$ cat src/rtl/fft_power_peak.sv
// ---------------------------------------------------------------------------
// fft_power_peak
//
// Downstream stage of the 256-point FFT. It consumes the bit-reversed output
// stream, one complex bin per valid cycle, and computes the power of each bin
// as re^2 + im^2. For every frame it reports the index and power of the
// strongest bin and the total energy. Back-to-back frames are supported.
//
// Parameters
//   N    bins per frame (power of two)
//   LDN  log2(N); width of the bin indices
//   W    input sample width (signed two's complement)
//
// Ports
//   clk         system clock; all logic runs on the rising edge
//   reset       asynchronous, active-high
//   in_valid    in_re/in_im carry one bin this cycle
//   in_re       bin real part, signed
//   in_im       bin imaginary part, signed
//   pwr_valid   pwr_out/pwr_bin are valid this cycle
//   pwr_out     re^2 + im^2, unsigned
//   pwr_bin     bin index of pwr_out
//   frame_done  one-cycle pulse: peak_*/energy now hold a new frame
//   peak_bin    index of the strongest bin of the last completed frame
//   peak_pwr    power of that bin
//   energy      sum of all N bin powers of the last completed frame
//   frame_cnt   completed-frame count; wraps from 0xFFFF to 0
// ---------------------------------------------------------------------------
module fft_power_peak #(
  parameter int unsigned N   = 256,
  parameter int unsigned LDN = 8,
  parameter int unsigned W   = 16
) (
  input  logic                 clk,
  input  logic                 reset,
  input  logic                 in_valid,
  input  logic [W-1:0]         in_re,
  input  logic [W-1:0]         in_im,
  output logic                 pwr_valid,
  output logic [2*W-1:0]       pwr_out,
  output logic [LDN-1:0]       pwr_bin,
  output logic                 frame_done,
  output logic [LDN-1:0]       peak_bin,
  output logic [2*W-1:0]       peak_pwr,
  output logic [2*W+LDN-1:0]   energy,
  output logic [15:0]          frame_cnt
);

  localparam logic [1:0] ST_IDLE   = 2'd0;
  localparam logic [1:0] ST_ACC    = 2'd1;
  localparam logic [1:0] ST_REPORT = 2'd2;

  // -------------------------------------------------------------------------
  // Bin counter. Frame boundaries come only from counting accepted samples;
  // the data itself is never inspected.
  // -------------------------------------------------------------------------
  logic [LDN-1:0] r_bin;
  logic           w_last;

  assign w_last = (r_bin == LDN'(N-1));

  always_ff @(posedge clk or posedge reset) begin
    if (reset) begin
      r_bin <= '0;
    end else if (in_valid) begin
      r_bin <= w_last ? '0 : r_bin + LDN'(1);
    end
  end

  // -------------------------------------------------------------------------
  // Stage 1: square each component.
  // Operands are sign-extended to 2W bits, so the low 2W bits of the product
  // are the exact (non-negative) square, at most 2^(2W-2).
  // -------------------------------------------------------------------------
  logic signed [2*W-1:0] w_re_ext;
  logic signed [2*W-1:0] w_im_ext;
  logic                  r_s1_valid;
  logic [2*W-1:0]        r_sq_re;
  logic [2*W-1:0]        r_sq_im;
  logic [LDN-1:0]        r_s1_bin;
  logic                  r_s1_last;

  assign w_re_ext = {{W{in_re[W-1]}}, in_re};
  assign w_im_ext = {{W{in_im[W-1]}}, in_im};

  always_ff @(posedge clk or posedge reset) begin
    if (reset) begin
      r_s1_valid <= 1'b0;
      r_sq_re    <= '0;
      r_sq_im    <= '0;
      r_s1_bin   <= '0;
      r_s1_last  <= 1'b0;
    end else begin
      r_s1_valid <= in_valid;
      if (in_valid) begin
        r_sq_re   <= w_re_ext * w_re_ext;
        r_sq_im   <= w_im_ext * w_im_ext;
        r_s1_bin  <= r_bin;
        r_s1_last <= w_last;
      end
    end
  end

  // -------------------------------------------------------------------------
  // Stage 2: power = sum of squares. The maximum is 2 * 2^(2W-2) = 2^(2W-1),
  // which fits the unsigned 2W-bit result exactly.
  // Output data holds its last value while pwr_valid is low.
  // -------------------------------------------------------------------------
  logic [2*W-1:0] w_pwr;
  logic           r_s2_last;

  assign w_pwr = r_sq_re + r_sq_im;

  always_ff @(posedge clk or posedge reset) begin
    if (reset) begin
      pwr_valid <= 1'b0;
      pwr_out   <= '0;
      pwr_bin   <= '0;
      r_s2_last <= 1'b0;
    end else begin
      pwr_valid <= r_s1_valid;
      if (r_s1_valid) begin
        pwr_out   <= w_pwr;
        pwr_bin   <= r_s1_bin;
        r_s2_last <= r_s1_last;
      end
    end
  end

  // -------------------------------------------------------------------------
  // Peak / energy tracker, driven by the stage-2 output.
  // In IDLE and REPORT a valid sample is the first bin of a frame and loads
  // the running values; in ACC it accumulates. A strict compare keeps the
  // lowest index on ties. When the sample carries the last tag, the final
  // values (last bin included) go straight to the result registers so they
  // are already stable while frame_done is high.
  // -------------------------------------------------------------------------
  logic [1:0]           r_state;
  logic [2*W-1:0]       r_run_peak;
  logic [LDN-1:0]       r_run_bin;
  logic [2*W+LDN-1:0]   r_run_energy;

  logic                 w_first;
  logic                 w_take;
  logic [2*W+LDN-1:0]   w_pwr_ext;
  logic [2*W-1:0]       w_nxt_peak;
  logic [LDN-1:0]       w_nxt_bin;
  logic [2*W+LDN-1:0]   w_nxt_energy;

  always_comb begin
    w_first      = (r_state != ST_ACC);
    w_pwr_ext    = {{LDN{1'b0}}, pwr_out};
    w_take       = w_first || (pwr_out > r_run_peak);
    w_nxt_peak   = w_take ? pwr_out : r_run_peak;
    w_nxt_bin    = w_take ? pwr_bin : r_run_bin;
    w_nxt_energy = w_first ? w_pwr_ext : (r_run_energy + w_pwr_ext);
  end

  always_ff @(posedge clk or posedge reset) begin
    if (reset) begin
      r_state      <= ST_IDLE;
      r_run_peak   <= '0;
      r_run_bin    <= '0;
      r_run_energy <= '0;
      peak_bin     <= '0;
      peak_pwr     <= '0;
      energy       <= '0;
      frame_cnt    <= '0;
    end else begin
      if (pwr_valid) begin
        r_run_peak   <= w_nxt_peak;
        r_run_bin    <= w_nxt_bin;
        r_run_energy <= w_nxt_energy;
        if (r_s2_last) begin
          peak_bin  <= w_nxt_bin;
          peak_pwr  <= w_nxt_peak;
          energy    <= w_nxt_energy;
          frame_cnt <= frame_cnt + 16'd1;
          r_state   <= ST_REPORT;
        end else begin
          r_state   <= ST_ACC;
        end
      end else if (r_state == ST_REPORT) begin
        r_state <= ST_IDLE;
      end
    end
  end

  // REPORT lasts exactly one cycle unless another last tag follows
  // immediately, which only a single-bin frame could produce.
  assign frame_done = (r_state == ST_REPORT);

endmodule

$ cat config.mk
export PLATFORM = ihp-sg13g2
export DESIGN_NAME = fft_power_peak
export DESIGN_NICKNAME = d
export VERILOG_FILES = /design/src/rtl/fft_power_peak.sv
export SDC_FILE = /design/constraint.sdc
export NUM_CORES = 2
export LEC_CHECK = 0
export BUFFER_PORTS_ARGS = -buffer_cell sg13g2_buf_4
export CAP_MARGIN = 20
export CORE_ASPECT_RATIO = 1.1
export CORE_MARGIN = 18
export CORE_UTILIZATION = 55
export DETAILED_ROUTE_END_ITERATION = 10
export PLACE_DENSITY = 0.75
export SLEW_MARGIN = 10
export SYNTH_ARGS = -nofsm -noshare
export SYNTH_HDL_FRONTEND = slang
export SYNTH_SLANG_ARGS = --single-unit
$ cat constraint.sdc
create_clock -name clk -period 5.3 [get_ports clk]
set_input_delay 0.265 -clock clk [delete_from_list [all_inputs] [get_ports clk]]
set_output_delay 0.265 -clock clk [all_outputs]
set_load 0.005 [all_outputs]
== Yosys cells after proc, flatten, opt, wreduce, memory -nomap -nowiden ==
Index checks and enable logic that the tools add are counted.

* Output and inout port bits: 138
* Word-level logic and storage cells: 38
* Bits of input ports: 35
* Flip-flop bits (word level): 302

* Multipliers: 2
* Mux-type cells: 7
* Reduce and logical (&&, ||, !) cells: 3
* Add/sub/neg operators: 4
* Equal/unequal tests: 3
* Magnitude comparators: 1

{| class="wikitable"
|+ Operators by type and width
! kind !! count
|-
| multiplier 16 x 16 -> 32 bit || 2
|-
| adder 40 x 32 -> 40 bit || 1
|-
| 2-to-1 mux 40 bit || 1
|-
| adder 32 bit || 1
|-
| greater-than comparator 32 bit || 1
|-
| 2-to-1 mux 32 bit || 1
|-
| adder 16 x 1 -> 16 bit (second input constant) || 1
|-
| 2-to-1 mux 8 bit || 2
|-
| adder 8 x 1 -> 8 bit (second input constant) || 1
|-
| equality test 8 bit (second input constant) || 1
|-
| 2-to-1 mux 2 bit || 3
|-
| equality test 2 bit (second input constant) || 1
|-
| inequality test 2 x 1 -> 1 bit (second input constant) || 1
|-
| AND reduction 2 bit || 1
|-
| nonzero test 2 bit || 1
|-
| logical OR 1 bit || 1
|}

== Logic depth before layout (Yosys ltp) ==
* Depth after elaboration: 3
* Depth in mapped cells: 37
* Gate-level depth less buffers: 24

== Least setup slack after synthesis ==
OpenSTA, ideal clock, no wires.

* Path type: input to register
* Start point: input in_im[3]
* End point: register r_sq_im[29]
* Arrival: 3.685 ns
* Stages on the path: 30
* Setup time: 0.122 ns
* Data required time: 5.178 ns
* Path slack: 1.493 ns
* Buffers on the path: 6
* Cells stage by stage: buf_8 > nand2_1 > xor2_1 > xnor2_1 > mux2_1 > nor4_1 > xnor2_1 > mux2_1 > buf_1 > or3_1 > and3_1 > buf_2 > nor3_1 > o21ai_1 > buf_1 > o21ai_1 > nor2b_2 > and4_1 > buf_2 > and2_2 > buf_8 > a22oi_1 > o21ai_1 > a21oi_2 > o21ai_1 > nand2_1 > a21oi_2 > a21oi_2 > xnor2_1 > mux2_1

* Cells in the longest elaborated chain, start to end: 1

{| class="wikitable"
|+ Ends and longest elaborated chain
! element !! line !! text
|-
| start: declaration || 38 || <nowiki>input logic [W-1:0] in_im,</nowiki>
|-
| multiplier 16 x 16 -> 32 bit || 97 || <nowiki>r_sq_im <= w_im_ext * w_im_ext;</nowiki>
|-
| end signal: assignment || 97 ||
|-
| end: declaration || 79 || <nowiki>logic [2*W-1:0] r_sq_im;</nowiki>
|}

No other way between the ends.
A chain may end at the register's enable or synchronous reset.

== Worst setup path in the final report ==
* Start point: register pwr_out[1]
* End point: register r_run_energy[39]

* Cells in the longest elaborated chain, start to end: 2

{| class="wikitable"
|+ Ends and longest elaborated chain
! element !! line !! text
|-
| start: declaration || 40 || <nowiki>output logic [2*W-1:0] pwr_out,</nowiki>
|-
| start signal: assignment || 123 || <nowiki>pwr_out <= w_pwr;</nowiki>
|-
| adder 40 x 32 -> 40 bit || 156 || <nowiki>w_nxt_energy = w_first ? w_pwr_ext : (r_run_energy + w_pwr_ext);</nowiki>
|-
| 2-to-1 mux 40 bit || 156 ||
|-
| end signal: assignment || 173 || <nowiki>r_run_energy <= w_nxt_energy;</nowiki>
|-
| end: declaration || 141 || <nowiki>logic [2*W+LDN-1:0] r_run_energy;</nowiki>
|}

No other way between the ends.

==> results by stage <==
Run:
- Max-cap violations in this run came to 0.

Synthesis:
- The flip-flop and latch count after synthesis is 298.
- The proportion of netlist area held by the largest area contributor is 19.1%.
- By area the synthesized netlist is led by sg13g2_dfrbpq_1, sg13g2_xnor2_1, sg13g2_o21ai_1, sg13g2_nand2_1, sg13g2_mux2_1.
- The proportion of synthesized chip area in sequential cells is 19.1%.
- The commonest cells after synthesis are sg13g2_nand2_1, sg13g2_xnor2_1, sg13g2_o21ai_1, sg13g2_nor2_1, sg13g2_buf_1.
- The cell count after synthesis is 6387.
- The yosys synthesis warning count is 1.
- The distinct cell type count of the synthesized netlist is 38.
- Yosys instantiated no cell more often than sg13g2_nand2_1.
- The dominant register cell in the synthesized netlist is sg13g2_dfrbpq_1.
- The synthesized area is 76500 um2.
- A synthesized cell averages 12.0 um2.
- The net count of the mapped netlist is 6422.
- The dominant cell type by area after synthesis is sg13g2_dfrbpq_1.

Timing:
- Hold is met by 0.202 ns.
- The worst path in the final design needs a cycle of 4.75 ns, including I/O delays and setup.
- Setup slack on the critical path of the routed design comes to 0.553 ns.
- For the final database, setup skew stands at 0.00793 ns.
- The worst pin sits at a relative slew slack of 77.7%.
- For the pin with the worst max-slew slack, the measured transition is 0.558 ns.
- Setup violations remaining at the end of the flow were counted as 0.
- The setup TNS is 0 ns.
- The max-fanout violation count is 0.
- Derived from the worst setup path, the maximum achievable clock frequency is 0.211 GHz.
- The number of pins with negative max-slew slack in the final report is 0.
- Setup repair after global routing left no endpoint under its margin.
- The final count of hold timing violations is 0.
- Dividing the final minimum period by the clock period gives 89.6%.

Cells and area:
- Cells with a size suffix above 1 make up 4.08% of the layout.
- The area growth from synthesis to layout is 1.13%.
- The diode insertion count for antenna repair is 0.
- The number of cells in the finished layout apart from fillers is 6279.
- Summing all multi-input logic gate instances after layout gives 53700 um2.
- The net count of the finished layout is 6313.
- The fill cell total of the finished layout is 7970.
- The area used by sequential logic in the layout is 14600 um2.
- The final core utilization is 55.9%.

Drt:
- Summed over all nets, wire length on Metal3 after detailed routing comes to 67900 um.
- The first routing iteration left 2778 violations.
- Across all layers, the routed design uses 41400 vias.
- The Metal2 wire length is 79200 um.
- The post-route DRC violation count is 0.
- After detailed routing, the total wire length is 156000 um.
- Before antenna repair, the detailed router went through 5 iterations.
- The remaining antenna violation count after routing is 0.
- After detailed routing, the number of vias per cell comes to 6.60.
- The wire length on Metal4 is 8700 um.
- The mean routed wirelength per cell is 24.9 um.

Clock network:
- The maximum root-to-sink buffer count is 3.
- The tree is rooted in a sg13g2_buf_16.
- The latest clock arrival within the worst-skew pair is 0.27 ns.
- The cts-stage hold buffer count is 0.
- In this run, CTS created clock tree buffers numbering 47.
- TritonCTS built the clock tree.
- Once the clock tree was built, the setup fixing pass inserted 0 buffers.
- The post-cts gate resize count is 0.
- The clock transition at the register clock pins on the worst setup and hold paths after CTS is 0.02 ns.
- CTS built an H-tree with a depth of 3.
- The number of sinks handled by clock tree synthesis is 298.

Global route:
- The number of global-route vias before repair is 38800.
- The global-route total usage across every layer is 11.7%.
- The global-route wire length before repair is 247000 um.
- For this run the aggregate overflow at the end of global routing stands at 0.
- The number of antenna violations at the first check in global routing came to 0.
- Entering global routing, the biggest net connects 9 pins.

Placement:
- The sum of net half-perimeters after detailed placement is 129000 um.
- The cell total after placement is 6229.
- Timing analysis after detailed placement gives a worst setup slack of 0.643 ns.
- The count of port buffers added during placement is 172.
- The congestion estimate from routability-driven global placement came to 0.503.

Critical path:
- The terminus of the critical flop-to-flop path is r_run_energy[39].
- The critical path is of the flip-flop to flip-flop type.
- The maximum fanout along the worst path is 8.
- The depth of the most critical reg-to-reg path is 25.
- The critical path launch point type is a flip-flop.
- The most critical setup path has its startpoint at pwr_out[1].
- The launching point of the worst reg2reg path is pwr_out[1].
- The kind of end point of the critical path is a flip-flop.
- The data arrival time of the worst path is 4.89 ns.
- The slack of the worst reg-to-reg path is 0.55 ns.
- The endpoint required time on the critical path is 5.45 ns.

Floorplan:
- The flow inserted 0 tap cells.
- Once the floorplan was initialized, standard cells occupied 55.3% of the core.
- The number of core rows is 103.
- The floorplan step defined a die boundary enclosing 167000 um2.
- During I/O placement, the number of pins put on the boundary was 173.
- From left edge to right edge, the die measures 392 um.
- After floorplanning, the core was sized to cover 138000 um2.
- The floorplan step set the die height to 427 um.

Power and ir drop:
- The worst-case IR drop observed on VDD is 11000 uV.
- The power density normalized to cell area is 251 nW/um2.
- The analysis attributes to cell leakage a power of 4190 nW.

Run status:
- The flow ran to the end, and the final reports show no timing, DRC or antenna violations.

Worst hold path:
- The path with the worst hold slack has its endpoint at r_s1_bin[0].
- The beginning of the worst hold path is in_valid.
- The class of the tightest hold or removal check is primary input to flip-flop.
- The cell depth of the worst min-delay path is 2.
cells by family after synthesis:
group	synth area share (%)
AO/OA/AOI/OAI	19.7
XOR/XNOR	19.1
buffers and inverters	10.7
flip-flops	19.1
multiplexers	5.86
AND/OR/NAND/NOR	25.6
registers in the layout (all words and copies together) (netlist names):
register / flops
r_s1_last: 1
pwr_bin: 8
r_run_energy: 40
r_run_peak: 32
r_sq_re: 30
peak_bin: 8
r_state: 2
r_s1_bin: 8
pwr_valid: 1
r_bin: 8
r_s1_valid: 1
pwr_out: 32
peak_pwr: 32
r_s2_last: 1
frame_cnt: 16
r_sq_im: 30
energy: 40
r_run_bin: 8
metrics by stage:
step	power (W)	cell area, um2
floorplan	0.0150	76500
global placement	0.0169	75100
detailed placement	0.0173	75100
CTS	0.0193	77300
global route	0.0209	77300
finish	0.0194	77300
layer usage:
layer	up-vias	global-route usage (%)	share of wire [%]
Metal5	-	0.0406	0.29
Metal4	37	0.376	5.6
Metal3	1454	18.2	43
Metal2	18800	29.1	51
Metal1	21200	-	-
layout make-up:
class,count,share of cell area [%]
clock buffer,50,2.93
inverter,188,1.34
multi-input combinational,5130,69.5
sequential,298,18.9
timing repair buffer,613,7.38
where the power goes:
part	internal [W]	switching, W
Sequential	0.00409	0.000516
Clock	0.00137	0.000661
Combinational	0.00547	0.00727
worst max-delay path by stage:
| stage | cells past startpoint | end | slack [ns] |
|---|---|---|---|
| floorplan | 30 | r_sq_im[29] | 1.49 |
| finish | 25 | r_run_energy[39] | 0.55 |
| detailed placement | 25 | r_run_energy[39] | 0.64 |
| CTS | 25 | r_run_energy[39] | 0.61 |
| global placement | 26 | r_sq_im[29] | 0.82 |
| global route | 25 | r_run_energy[39] | 0.1 |
worst max-delay path: stages (launching register included):
cell and delay [ns]:
sg13g2_dfrbpq_1 0.20, sg13g2_buf_1 0.18, sg13g2_a22oi_1 0.12, sg13g2_or3_1 0.21, sg13g2_a21oi_1 0.14, sg13g2_a221oi_1 0.09
sg13g2_o21ai_1 0.12, sg13g2_a221oi_1 0.13, sg13g2_o21ai_1 0.13, sg13g2_nand2b_1 0.17, sg13g2_o21ai_1 0.32, sg13g2_o21ai_1 0.25
sg13g2_a221oi_1 0.38, sg13g2_a221oi_1 0.30, sg13g2_o21ai_1 0.34, sg13g2_o21ai_1 0.09, sg13g2_and4_1 0.16, sg13g2_a21oi_2 0.14
sg13g2_nand2_1 0.12, sg13g2_nand2_2 0.07, sg13g2_and2_1 0.18, sg13g2_and4_1 0.27, sg13g2_nand4_1 0.23, sg13g2_mux2_1 0.17
sg13g2_a22oi_1 0.07, sg13g2_inv_1 0.04
layout by cell type, fill, tap and decap left out, types with 172 or more instances in the layout:
master	synthesis	layout
sg13g2_xnor2_1	709	709
sg13g2_dfrbpq_1	298	298
sg13g2_o21ai_1	690	690
sg13g2_mux2_1	247	247
sg13g2_a21oi_1	456	456
sg13g2_nand2_1	759	759
sg13g2_nor2_1	586	586
sg13g2_buf_1	518	437
sg13g2_buf_4	65	172
sg13g2_inv_1	183	182
sg13g2_xor2_1	295	295
(Power assumes the default switching activity.)
